`src/rtl/corr_search_dispatcher_if.sv`:
```
// Start/done and result bus between the search dispatcher, the frame-capture
// logic and the correlation-engine bank.
interface corr_search_dispatcher_if #(
   parameter int NUM_ENG = 2,
   parameter int CW      = 13,
   parameter int DW      = 32
);
   logic                  iStart;
   logic                  oBusy;
   logic                  oDone;
   logic [NUM_ENG-1:0]    oEngStart;
   logic [NUM_ENG*CW-1:0] oEngX;
   logic [NUM_ENG*CW-1:0] oEngY;
   logic [NUM_ENG-1:0]    iEngDone;
   logic [NUM_ENG*DW-1:0] iEngCorr;
   logic [CW-1:0]         oBestX;
   logic [CW-1:0]         oBestY;
   logic [DW-1:0]         oBestCorr;
   logic [23:0]           oJobCount;

   modport master (
      output iStart, iEngDone, iEngCorr,
      input  oBusy, oDone, oEngStart, oEngX, oEngY,
             oBestX, oBestY, oBestCorr, oJobCount
   );

   modport slave (
      input  iStart, iEngDone, iEngCorr,
      output oBusy, oDone, oEngStart, oEngX, oEngY,
             oBestX, oBestY, oBestCorr, oJobCount
   );
endinterface

```
`src/rtl/corr_search_dispatcher.sv`:
```
// Raster-order candidate generator that farms coordinates out to a bank of
// correlation engines and keeps the best-scoring coordinate.
//
// state      | meaning
// S_IDLE     | waiting for the first iStart after reset
// S_DISPATCH | issuing candidates to free engines, retiring results
// S_DRAIN    | all candidates issued, waiting for busy engines to finish
// S_DONE     | search complete, results held until the next iStart
module corr_search_dispatcher #(
   parameter int H_RES   = 640,
   parameter int V_RES   = 480,
   parameter int STEP    = 1,
   parameter int NUM_ENG = 2,
   parameter int CW      = 13,
   parameter int DW      = 32
) (
   input  logic                    iCLK,
   input  logic                    iRST_N,
   corr_search_dispatcher_if.slave bus
);
   typedef enum logic [1:0] {S_IDLE, S_DISPATCH, S_DRAIN, S_DONE} state_e;

   state_e                     state_q;
   logic                       busy_q;
   logic                       done_q;
   logic [CW-1:0]              x_q;
   logic [CW-1:0]              y_q;
   logic                       all_issued_q;
   logic [NUM_ENG-1:0]         eng_busy_q;
   logic [NUM_ENG-1:0]         eng_start_q;
   logic [NUM_ENG-1:0][CW-1:0] eng_x_q;
   logic [NUM_ENG-1:0][CW-1:0] eng_y_q;
   logic                       best_valid_q, best_valid_d;
   logic [CW-1:0]              best_x_q, best_x_d;
   logic [CW-1:0]              best_y_q, best_y_d;
   logic [DW-1:0]              best_corr_q, best_corr_d;
   logic [23:0]                job_cnt_q, job_cnt_d;

   logic                       active;
   logic                       dispatch_en;
   logic                       free_found;
   logic                       x_wrap;
   logic                       y_last;
   logic [NUM_ENG-1:0]         retire;
   logic [NUM_ENG-1:0]         disp_sel;
   logic [CW:0]                x_sum;
   logic [CW:0]                y_sum;
   logic [DW-1:0]              corr;

   // Dones from engines we never started (or from before a reset) must not retire.
   assign active = (state_q == S_DISPATCH) || (state_q == S_DRAIN);
   assign retire = active ? (bus.iEngDone & eng_busy_q) : '0;

   assign x_sum  = {1'b0, x_q} + (CW+1)'(STEP);
   assign y_sum  = {1'b0, y_q} + (CW+1)'(STEP);
   assign x_wrap = (x_sum >= (CW+1)'(H_RES));
   assign y_last = (y_sum >= (CW+1)'(V_RES));

   always_comb begin
      disp_sel   = '0;
      free_found = 1'b0;
      for (int i = 0; i < NUM_ENG; i++) begin
         if (!eng_busy_q[i] && !free_found) begin
            disp_sel[i] = 1'b1;
            free_found  = 1'b1;
         end
      end
   end

   assign dispatch_en = (state_q == S_DISPATCH) && !all_issued_q && free_found;

   // Ascending engine order with strict '>' gives ties to the lower index.
   always_comb begin
      best_valid_d = best_valid_q;
      best_x_d     = best_x_q;
      best_y_d     = best_y_q;
      best_corr_d  = best_corr_q;
      job_cnt_d    = job_cnt_q;
      corr         = '0;
      for (int i = 0; i < NUM_ENG; i++) begin
         if (retire[i]) begin
            corr = bus.iEngCorr[i*DW +: DW];
            if (!best_valid_d || (corr > best_corr_d)) begin
               best_corr_d = corr;
               best_x_d    = eng_x_q[i];
               best_y_d    = eng_y_q[i];
            end
            best_valid_d = 1'b1;
            job_cnt_d    = job_cnt_d + 24'd1;
         end
      end
   end

   always_ff @(posedge iCLK) begin
      if (!iRST_N) begin
         state_q      <= S_IDLE;
         busy_q       <= 1'b0;
         done_q       <= 1'b0;
         x_q          <= '0;
         y_q          <= '0;
         all_issued_q <= 1'b0;
         eng_busy_q   <= '0;
         eng_start_q  <= '0;
         eng_x_q      <= '0;
         eng_y_q      <= '0;
         best_valid_q <= 1'b0;
         best_x_q     <= '0;
         best_y_q     <= '0;
         best_corr_q  <= '0;
         job_cnt_q    <= '0;
      end else begin
         eng_start_q <= '0;
         case (state_q)
            S_IDLE, S_DONE: begin
               if (bus.iStart) begin
                  state_q      <= S_DISPATCH;
                  busy_q       <= 1'b1;
                  done_q       <= 1'b0;
                  x_q          <= '0;
                  y_q          <= '0;
                  all_issued_q <= 1'b0;
                  eng_busy_q   <= '0;
                  best_valid_q <= 1'b0;
                  job_cnt_q    <= '0;
               end
            end
            S_DISPATCH: begin
               if (dispatch_en) begin
                  eng_start_q <= disp_sel;
                  for (int i = 0; i < NUM_ENG; i++) begin
                     if (disp_sel[i]) begin
                        eng_x_q[i] <= x_q;
                        eng_y_q[i] <= y_q;
                     end
                  end
                  if (x_wrap) begin
                     x_q <= '0;
                     if (y_last) begin
                        all_issued_q <= 1'b1;
                     end else begin
                        y_q <= y_sum[CW-1:0];
                     end
                  end else begin
                     x_q <= x_sum[CW-1:0];
                  end
               end
               if (all_issued_q) begin
                  state_q <= S_DRAIN;
               end
            end
            S_DRAIN: begin
               if (eng_busy_q == '0) begin
                  state_q <= S_DONE;
                  busy_q  <= 1'b0;
                  done_q  <= 1'b1;
               end
            end
            default: begin
               state_q <= S_IDLE;
            end
         endcase
         if (active) begin
            eng_busy_q   <= (eng_busy_q & ~retire) | (dispatch_en ? disp_sel : '0);
            best_valid_q <= best_valid_d;
            best_x_q     <= best_x_d;
            best_y_q     <= best_y_d;
            best_corr_q  <= best_corr_d;
            job_cnt_q    <= job_cnt_d;
         end
      end
   end

   assign bus.oBusy     = busy_q;
   assign bus.oDone     = done_q;
   assign bus.oEngStart = eng_start_q;
   assign bus.oEngX     = eng_x_q;
   assign bus.oEngY     = eng_y_q;
   assign bus.oBestX    = best_x_q;
   assign bus.oBestY    = best_y_q;
   assign bus.oBestCorr = best_corr_q;
   assign bus.oJobCount = job_cnt_q;
endmodule
```
`src/flat_wrapper.sv`:
```
// flat-port wrapper written by rule: the top's interface ports become plain ports
module corr_search_dispatcher_flat 
#(
   parameter int H_RES   = 640,
   parameter int V_RES   = 480,
   parameter int STEP    = 1,
   parameter int NUM_ENG = 2,
   parameter int CW      = 13,
   parameter int DW      = 32
)
  (iCLK, iRST_N, bus_iStart, bus_iEngDone, bus_iEngCorr, bus_oBusy, bus_oDone, bus_oEngStart, bus_oEngX, bus_oEngY, bus_oBestX, bus_oBestY, bus_oBestCorr, bus_oJobCount);
  corr_search_dispatcher_if #(.NUM_ENG(NUM_ENG), .CW(CW), .DW(DW)) bus_i ();
  input  logic iCLK;
  input  logic iRST_N;
  input wire logic [$bits(bus_i.iStart)-1:0] bus_iStart;
  input wire logic [$bits(bus_i.iEngDone)-1:0] bus_iEngDone;
  input wire logic [$bits(bus_i.iEngCorr)-1:0] bus_iEngCorr;
  output wire logic [$bits(bus_i.oBusy)-1:0] bus_oBusy;
  output wire logic [$bits(bus_i.oDone)-1:0] bus_oDone;
  output wire logic [$bits(bus_i.oEngStart)-1:0] bus_oEngStart;
  output wire logic [$bits(bus_i.oEngX)-1:0] bus_oEngX;
  output wire logic [$bits(bus_i.oEngY)-1:0] bus_oEngY;
  output wire logic [$bits(bus_i.oBestX)-1:0] bus_oBestX;
  output wire logic [$bits(bus_i.oBestY)-1:0] bus_oBestY;
  output wire logic [$bits(bus_i.oBestCorr)-1:0] bus_oBestCorr;
  output wire logic [$bits(bus_i.oJobCount)-1:0] bus_oJobCount;
  assign bus_i.iStart = bus_iStart;
  assign bus_i.iEngDone = bus_iEngDone;
  assign bus_i.iEngCorr = bus_iEngCorr;
  assign bus_oBusy = bus_i.oBusy;
  assign bus_oDone = bus_i.oDone;
  assign bus_oEngStart = bus_i.oEngStart;
  assign bus_oEngX = bus_i.oEngX;
  assign bus_oEngY = bus_i.oEngY;
  assign bus_oBestX = bus_i.oBestX;
  assign bus_oBestY = bus_i.oBestY;
  assign bus_oBestCorr = bus_i.oBestCorr;
  assign bus_oJobCount = bus_i.oJobCount;
  corr_search_dispatcher #(.H_RES(H_RES), .V_RES(V_RES), .STEP(STEP), .NUM_ENG(NUM_ENG), .CW(CW), .DW(DW)) u_core (.iCLK(iCLK), .iRST_N(iRST_N), .bus(bus_i));
endmodule
```
`config.mk`:
```
export PLATFORM = ihp-sg13g2
export DESIGN_NAME = corr_search_dispatcher_flat
export DESIGN_NICKNAME = d
export VERILOG_FILES = /design/src/rtl/corr_search_dispatcher_if.sv /design/src/rtl/corr_search_dispatcher.sv /design/src/flat_wrapper.sv
export SDC_FILE = /design/constraint.sdc
export NUM_CORES = 1
export LEC_CHECK = 0
export ABC_CLOCK_PERIOD_IN_PS = 4000
export BUFFER_PORTS_ARGS = -buffer_cell sg13g2_buf_2
export CAP_MARGIN = 0
export CORE_MARGIN = 24
export CORE_UTILIZATION = 35
export CTS_CLUSTER_SIZE = 4
export DETAILED_ROUTE_END_ITERATION = 10
export GPL_TIMING_DRIVEN = 0
export PLACE_DENSITY = 0.61
export SYNTH_ARGS = -nofsm -noshare
export SYNTH_HDL_FRONTEND = slang
export SYNTH_SLANG_ARGS = --single-unit
```
`constraint.sdc`:
```
create_clock -name iCLK -period 4 [get_ports iCLK]
set_input_delay 0.4 -clock iCLK [delete_from_list [all_inputs] [get_ports iCLK]]
set_output_delay 0.4 -clock iCLK [all_outputs]
set_load 0.02 [all_outputs]
```
# Word-level counts from Yosys, hierarchy flattened
# Cells that the tools add are included.
word_totals:
  word_cells: 117
  out_inout_bits: 138
  reg_bits: 170
classes:
  mux: 51
  add_sub_neg: 4
  n_reduce_logical: 26
  n_lt_le_gt_ge: 4
  bitwise_logic: 5
  n_eq_ne: 10
ops:
  columns: ["cell", "n"]
  rows:
  - ["$mux W13", 14]
  - ["$mux W32", 4]
  - ["$mux W24", 5]
  - ["$gt A32 B32 Y1", 2]
  - ["$pmux W13 S2", 2]
  - ["$add A24 B1 Y24 const B", 2]
  - ["$add A13 B1 Y14 const B", 2]
  - ["$mux W2", 8]
  - ["$reduce_and A3 Y1", 5]
  - ["$ge A14 B10 Y1 const B", 1]
  - ["$ge A14 B9 Y1 const B", 1]
  - ["$mux W1", 14]
  - ["$reduce_and A5 Y1", 2]
  - ["$ne A2 B1 Y1 const B", 4]
  - ["$reduce_bool A2 Y1", 4]
  - ["$ne A2 B2 Y1 const B", 3]
  - ["$pmux W1 S2", 3]
  - ["$pmux W2 S3", 1]
  - ["$and A2 B2 Y2", 2]
  - ["$eq A2 B2 Y1 const B", 2]
  - ["$logic_not A1 Y1", 4]
  - ["$logic_not A2 Y1", 2]
  - ["$reduce_and A2 Y1", 2]
  - ["$logic_and A1 B1 Y1", 3]
  - ["6 further kinds", 8]

# Logic depth before layout (Yosys ltp)
# Gate-level depths: netlist (run 1).
logic_depth:
  ltp_word: 8
  mapped_depth: 23
  mapped_depth_nobuf: 15

# Least setup slack after synthesis (run 1)
# OpenSTA, ideal clock, no wires.
synth_path:
  kind: "input-to-reg"
  from: "input bus_iEngCorr[14]"
  to: "register u_core.best_corr_q[30], in the netlist u_core.bus.oBestCorr[30]"
  t_arrival_ns: 2.787
  required_ns: 3.873
  path_slack_ns: 1.087
  n_path_buf: 4
  stages: 19
  setup_ns: 0.127
  cell_sequence: "nor2b_1 -> nor4_2 -> nand4_1 -> nor3_2 -> a221oi_1 -> o21ai_1 -> and2_1 -> buf_2 -> buf_8 -> mux2_1 -> nor4_1 -> nand4_1 -> nor4_2 -> o21ai_1 -> a221oi_1 -> buf_8 -> buf_16 -> mux2_1 -> a21oi_2"
synth_between:
  elab_chain_cells: 8
synth_rtl:
  columns: ["element", "line_no", "rtl"]
  rows:
  - ["start: declaration", "flat_wrapper.sv:17", "input wire logic [$bits(bus_i.iEngCorr)-1:0] bus_iEngCorr;"]
  - ["$gt A32 B32 Y1", "corr_search_dispatcher.sv:83", "if (!best_valid_d || (corr > best_corr_d)) begin"]
  - ["$logic_or A1 B1 Y1", "corr_search_dispatcher.sv:83", null]
  - ["$mux W32 (*)", "corr_search_dispatcher.sv:83", null]
  - ["$mux W32 (*)", "corr_search_dispatcher.sv:81", "if (retire[i]) begin"]
  - ["$gt A32 B32 Y1", "corr_search_dispatcher.sv:83", null]
  - ["$logic_or A1 B1 Y1", "corr_search_dispatcher.sv:83", null]
  - ["$mux W32", "corr_search_dispatcher.sv:83", null]
  - ["$mux W32 (*)", "corr_search_dispatcher.sv:81", null]
  - ["end signal: assignment", "corr_search_dispatcher.sv:167", "best_corr_q <= best_corr_d;"]
  - ["end: declaration", "corr_search_dispatcher.sv:36", "logic [DW-1:0] best_corr_q, best_corr_d;"]
# Mark *: on every way between the ends. The rest lies on a longest branch, timed or not.
# A chain may end at the register's enable or synchronous reset.

# Final worst setup path (run 1)
layout_path:
  from: "register u_core.best_corr_q[14], in the netlist u_core.bus.oBestCorr[14]"
  to: "register u_core.best_corr_q[2], in the netlist u_core.bus.oBestCorr[2]"
layout_between:
  elab_chain_cells: 8
layout_rtl:
  columns: ["element", "line_no"]
  rows:
  - ["$gt A32 B32 Y1", "corr_search_dispatcher.sv:83"]
  - ["$logic_or A1 B1 Y1", "corr_search_dispatcher.sv:83"]
  - ["$mux W32", "corr_search_dispatcher.sv:83"]
  - ["$mux W32 (*)", "corr_search_dispatcher.sv:81"]
  - ["$gt A32 B32 Y1", "corr_search_dispatcher.sv:83"]
  - ["$logic_or A1 B1 Y1", "corr_search_dispatcher.sv:83"]
  - ["$mux W32", "corr_search_dispatcher.sv:83"]
  - ["$mux W32 (*)", "corr_search_dispatcher.sv:81"]
# Marked as above.

==> results of run 1 <==
[report_power, final]
group,internal (mW),switching (mW)
clock network,1.19,0.559
registers,2.17,0.00776
logic,0.111,0.196
total,3.47,0.763
[area by class of cell]
type	instances	area (um2)
fill	3463	30800
multi-input combinational	1004	10400
sequential	159	7790
timing repair buffer	263	2330
clock buffer	49	1500
buffer	108	1210
tie	165	1200
inverter	70	381
clock inverter	1	5.44
[metal layers]
| metal | GRT usage (%) | wire (um) | vias up |
|---|---|---|---|
| Metal5 | 0 | 8 | - |
| Metal4 | 0.390 | 2790 | 4 |
| Metal3 | 14.4 | 25100 | 338 |
| Metal2 | 23.3 | 30600 | 5052 |
| Metal1 | - | - | 5503 |
[through the flow]
| step | TNS, ns | hold WS [ns] | util (%) | setup slack, ns |
|---|---|---|---|---|
| CTS | 0 | 0.168 | 44.3 | 0.0371 |
| detailed placement | -46.85 | 0.286 | 41.5 | -1.13 |
| finish | 0 | 0.187 | 44.6 | 0.223 |
| global placement | 0 | 0.281 | 40.6 | 0.446 |
| global route | -0.0425 | 0.108 | 44.6 | -0.0127 |
| floorplan | 0 | 0.275 | - | 1.09 |
[synthesized netlist by cell type (all sizes together)]
cell type / instances / area, um2
a21oi: 140 / 1320
nor4: 16 / 218
buf: 109 / 1220
dfrbpq: 159 / 7790
and2: 29 / 263
nor2: 104 / 766
nand3: 45 / 408
a21o: 34 / 432
and3: 11 / 140
nand4: 26 / 283
o21ai: 74 / 671
and4: 20 / 290
nand2: 126 / 940
or2: 4 / 36.3
nand2b: 98 / 889
or3: 7 / 88.9
nor2b: 67 / 608
mux2: 54 / 980
xor2: 26 / 377
tielo: 1 / 7.26
a22oi: 17 / 184
xnor2: 10 / 145
tiehi: 1 / 7.26
or4: 1 / 14.5
a221oi: 17 / 247
nand3b: 11 / 140
inv: 70 / 381
nor3: 67 / 855
[logic make-up (layout without fill, tap and decap cells)]
family	after synthesis	after routing	share of synthesized area, %
multiplexers	54	54	4.97
flip-flops	159	159	39.5
XOR/XNOR	36	36	2.65
other	2	165	0.0737
buffers and inverters	179	491	8.12
AND/OR/NAND/NOR	632	632	30.2
AO/OA/AOI/OAI	282	282	14.5
[timing repair]
action                                  4_1_cts  5_1_grt
setup buffers                                 1        9
endpoints found under the setup margin       56       54
cloned                                        0        0
pin swaps                                     1       12
endpoints found under the hold margin         0        0
gates resized for setup                      18       19
hold buffers                                  0        0
[sequential cells by signal, summed over array words and instances (netlist names)]
register              count
u_core.bus.oEngX         20
u_core.bus.oDone          1
u_core.bus.oBestY        13
u_core.bus.oEngY         26
u_core.y_q               13
u_core.eng_busy_q         2
u_core.all_issued_q       1
u_core.bus.oJobCount     24
u_core.bus.oBestCorr     32
u_core.bus.oBusy          1
u_core.bus.oEngStart      2
u_core.x_q               10
u_core.state_q            2
u_core.best_valid_q       1
u_core.bus.oBestX        11
[worst min-delay path: stages]
cell and delay, ns:
buf_2 0.07, nand2_2 0.03, a21oi_2 0.04
[path summary, 6_finish.rpt]
| check | startpoint | end | depth (start not counted) |
|---|---|---|---|
| worst min register to register | u_core.bus.oDone$_SDFFE_PN0P_ | u_core.bus.oDone$_SDFFE_PN0P_ | 2 |
| worst min-delay path | bus_iEngCorr[42] | u_core.bus.oBestCorr[10]$_SDFFE_PN0P_ | 3 |
| worst max register to register | u_core.bus.oBestCorr[14]$_SDFFE_PN0P_ | u_core.bus.oBestCorr[2]$_SDFFE_PN0P_ | 26 |
| worst max-delay path | u_core.bus.oBestCorr[14]$_SDFFE_PN0P_ | u_core.bus.oBestCorr[2]$_SDFFE_PN0P_ | 26 |
[cells in the final DEF (no fill, tap or decap), types with 32 or more instances in the layout]
cell type,netlist,routed
a21o_1,34,34
a21oi_1,131,130
buf_1,71,124
buf_2,19,220
buf_8,11,44
dfrbpq_1,159,156
inv_1,70,71
mux2_1,54,54
nand2_1,119,119
nand2b_1,98,98
nand3_1,45,45
nor2_1,101,101
nor2b_1,67,67
nor3_1,33,32
nor3_2,34,35
o21ai_1,74,74
tiehi,1,159
==> metrics, run 1 <==
final WL 58500 um; CTS tree built; max-fanout violation count 1; Post-DP Area 23100 um2; io pins 207; Slew Viols, Final 0; Crit Path Max Fanout 8; total track usage 9.29%; die area 81400 um2; antenna cells 0; via/cell ratio 5.99; Final Skew 0.0296 ns; clk slew on worst S/H paths 0.03 ns; crit path buf inv count 11; port buffer count 187; cell row count 62; crit share post-route 94.4%; R2R Setup Slk 0.22 ns; Clock Latency Late Sink 0.39 ns; clock sinks 159; Setup crit end kind register; synth-to-layout area growth 25.8%; DR vias 10897; detailed placement HPWL 48100 um; fin crit period 3.78 ns; CP required 4.25 ns; drt first pass iters 4; Worst Tran Pin Value 0.361 ns; synthesized cell area 19700 um2; Max-Cap Viols 0; dpl cells 1760; Residual DRC 0; Finish-stage setup viols 0; Cells after Synth 1344; Tot Pwr 4.23 mW; Worst VDD drop 4030 uV; routability cong. 0.543; vias in the first global route 10873; Worst Hold Class input pin to register; Synth Warn # 1; Crit path largest cell delay 0.26 ns; H-tree levels 5; CP Data Arrival Time 4.02 ns; first-pass GRT wire length 84300 um; leak pwr 2050 nW; post-synthesis cell type count 38; Fin. Hold Viols 0; failing checks fanout limit; outcome finished with violations; initial antenna violation count 0; clock buffer depth 3; Max Freq 0.265 GHz; non-filler cells in the finished layout 1819; drt first-iter violations 626; post-synthesis sequential area ratio 39.5%; synthesized flop and latch total 159; Worst setup SP type register; number of buffers created by CTS 49; delay-heaviest family, CP simple AND/OR/NAND/NOR gates; power per cell area 171 nW/um2; total core area 55600 um2; Setup CP Type register to register; Root Buffer buf_8; routed len/inst 32.2 um; largest net degree at the start of global routing 17; chip height 285 um; Slowest-stage cell, CP dfrbpq_1; final instance area 24800 um2; Tapcell Cnt 0; layout cell share with drive strength beyond 1 20.0%; Nets 1889; Synth Area per Inst 14.7 um2; ANT nets after route 0; Slew headroom 85.6%; grt ovf 0; Initial Util 35.4%; Die X 285 um
(Power assumes the default switching activity.)
==> inputs of run 2 (changes only) <==
- BUFFER_PORTS_ARGS: -buffer_cell sg13g2_buf_2 -> unset
- DONT_BUFFER_PORTS: unset -> 1
- HOLD_SLACK_MARGIN: unset -> 0.03
- PLACE_DENSITY: 0.61 -> 0.57
==> run 2 against run 1 <==
Compared with the run above: clock power is essentially flat; wire length is essentially flat; the run still ends with fanout limit unresolved; critical path type unchanged; critical path depth shrank 2; final cell count down 10%; core utilization decreased by 3.0 points; non-clock buffer count is 188 lower; first-iteration DRC count increased by 10%; largest power group unchanged; global-route usage down 0.051 points; total power shrank 0.49%; flip-flop and latch count unchanged; count of clock-buffer cells in the layout unchanged; via count shrank 5.3%.
==> metrics, run 2 (synthesis gave the netlist of run 1 again) <==
crit share post-route 94.8% (+0.36 points); CP required 4.24 ns (about the same); synth-to-layout area growth 17.3%; total core area 55600 um2 (unchanged); Max-Cap Viols 0 (unchanged); non-filler cells in the finished layout 1631 (-10%); Fin. Hold Viols 0 (unchanged); max reg flops 32 (unchanged); Max Freq 0.264 GHz (-0.38%); clock buffer depth 3 (unchanged); leak pwr 2130 nW (+4.2%); commonest non-fill, non-tap cell in the layout tiehi; fin crit period 3.79 ns (+0.0145 ns); Worst VDD drop 2660 uV (-34%); DR vias 10315 (-5.3%); initial antenna violation count 0 (unchanged); Setup crit end kind register; ANT nets after route 0 (unchanged); Crit path largest cell delay 0.27 ns (about the same); Root Buffer buf_8; R2R Setup Slk 0.21 ns (about the same); antenna cells 0 (unchanged); CP Cell Sequence nor2b_1 -> nor4_2 -> nand4_1 -> buf_2 -> nor3_2 -> a221oi_1 -> o21ai_1 -> buf_8 -> buf_2 -> buf_8 -> buf_2 -> nand4_1 -> a221oi_1 -> nand4_1 -> or4_1 -> nor3_1 -> a21oi_1 -> a221oi_1 -> buf_8 -> buf_1 -> buf_8 -> buf_1 -> a21o_1 -> a21oi_2; clock sinks 159 (unchanged); RSZ-0062 raised after global routing no; port buffer count 0 (-100%); Die X 285 um (unchanged); dpl cells 1573 (-11%); CP Data Arrival Time 4.03 ns (about the same); number of buffers created by CTS 49 (unchanged); Metal3 WL post-DR 24900 um (-0.80%); Finish-stage setup viols 0 (unchanged); largest net degree at the start of global routing 17 (unchanged); routability cong. 0.542 (-0.22%); final WL 58500 um (about the same); chip height 285 um (unchanged); vias in the first global route 10097 (-7.1%); Nets 1701 (-10%); cell row count 62 (unchanged); CTS tree built; Initial Util 35.4% (unchanged); CP most frequent cell buf_8; Slew headroom 83.8% (-1.8 points); io pins 207 (unchanged); layout cell share with drive strength beyond 1 11.9% (-8.1 points); Worst setup SP type register; Worst Tran Pin Value 0.406 ns (+0.0449 ns); total track usage 9.23% (-0.051 points); pre-CTS WS -1.08 ns (+0.0555 ns); Metal4 WL 2680 um (-3.9%); Residual DRC 0 (unchanged); Final Skew 0.0129 ns (-0.0167 ns); filler instances 3508 (+1.3%); grt ovf 0 (unchanged); H-tree levels 5 (unchanged); Slowest-stage cell, CP a221oi_1; clk slew on worst S/H paths 0.04 ns (about the same); via/cell ratio 6.32 (+5.6%); outcome finished with violations; Tot Pwr 4.21 mW (-0.49%); detailed placement HPWL 47600 um (-0.98%); commonest non-fill, non-tap cells in the layout tiehi, dfrbpq_1, a21oi_1; Slew Viols, Final 0 (unchanged); drt first pass iters 4 (unchanged); Post-CTS Hold Fix Bufs 0 (unchanged); die area 81400 um2 (unchanged); Metal2 Wirelength 30900 um (+0.78%); Crit Path Max Fanout 8 (unchanged); power per cell area 182 nW/um2 (+6.8%); Tapcell Cnt 0 (unchanged); Setup WS post-layout 0.209 ns (-0.0145 ns); drt first-iter violations 689 (+10%); max-fanout violation count 1 (unchanged); first-pass GRT wire length 82600 um (-2.0%); routed len/inst 35.9 um (+12%); Worst Hold Class input pin to register; Clock Latency Late Sink 0.38 ns (about the same); Setup CP Type register to register; failing checks fanout limit
==> run 2: changes by cell type in the layout (fill, tap and decap cells not counted), moves of 3 or more <==
cell,delta
buf_1,-7
buf_2,-179
buf_4,-3
dfrbpq_1,-12
dfrbpq_2,+12
==> run 2: layout make-up <==
type | instances | area (um2) | share of cell area [%]
clock inverter | 1 | 5.44 | 0.0236
inverter | 70 | 381 | 1.65
clock buffer | 49 | 1500 | 6.51
buffer | 108 | 1210 | 5.25
sequential | 159 | 7820 | 33.8
multi-input combinational | 1004 | 10300 | 44.8
tie | 165 | 1200 | 5.18
timing repair buffer | 75 | 635 | 2.75
==> run 2: final timing paths <==
path                                                            start                               endpoint  cells past startpoint
worst min-delay path                                 bus_iEngCorr[45]  u_core.bus.oBestCorr[13]$_SDFFE_PN0P_                      2
worst max register to register  u_core.bus.oBestCorr[14]$_SDFFE_PN0P_  u_core.bus.oBestCorr[11]$_SDFFE_PN0P_                     24
worst max-delay path            u_core.bus.oBestCorr[14]$_SDFFE_PN0P_  u_core.bus.oBestCorr[11]$_SDFFE_PN0P_                     24
worst min register to register            u_core.y_q[10]$_SDFFE_PN0P_            u_core.y_q[10]$_SDFFE_PN0P_                      1
==> run 2: metal layers <==
layer   track usage (%)  share of wire (%)
Metal5                0               0.16
Metal3             14.1                 43
Metal4            0.411                4.6
Metal2             23.4                 53
==> run 2: metrics by stage <==
step           cell area, um2  TNS [ns]  hold WS, ns  util, %
3_5_place_dp            21400    -45.23        0.294     38.4
6_report                23100         0        0.123     41.6
5_1_grt                 23100         0       0.0917     41.6
4_1_cts                 22900         0       0.0996     41.3
3_3_place_gp            20900         0        0.299     37.6
2_1_floorplan           20900         0        0.275        -
==> run 2: critical path: cells and delay by family (launching register included) <==
family / cells / cell delay, ns
simple gates: 8 / 1.21
compound gates: 7 / 1.03
flops: 1 / 0.25
buf+inv: 9 / 1.15
==> run 2: what timing repair did <==
action / in CTS / in global routing
cloned: 0 / 0
pin swaps: 2 / 12
setup endpoints to repair: 56 / 54
setup buffers: 3 / 6
gates resized for setup: 21 / 30
==> run 2: power by group <==
group / internal, mW / switching (mW) / total, mW
combinational: 0.0933 / 0.169 / 0.263
sequential: 2.17 / 0.0156 / 2.19
clock: 1.19 / 0.574 / 1.76
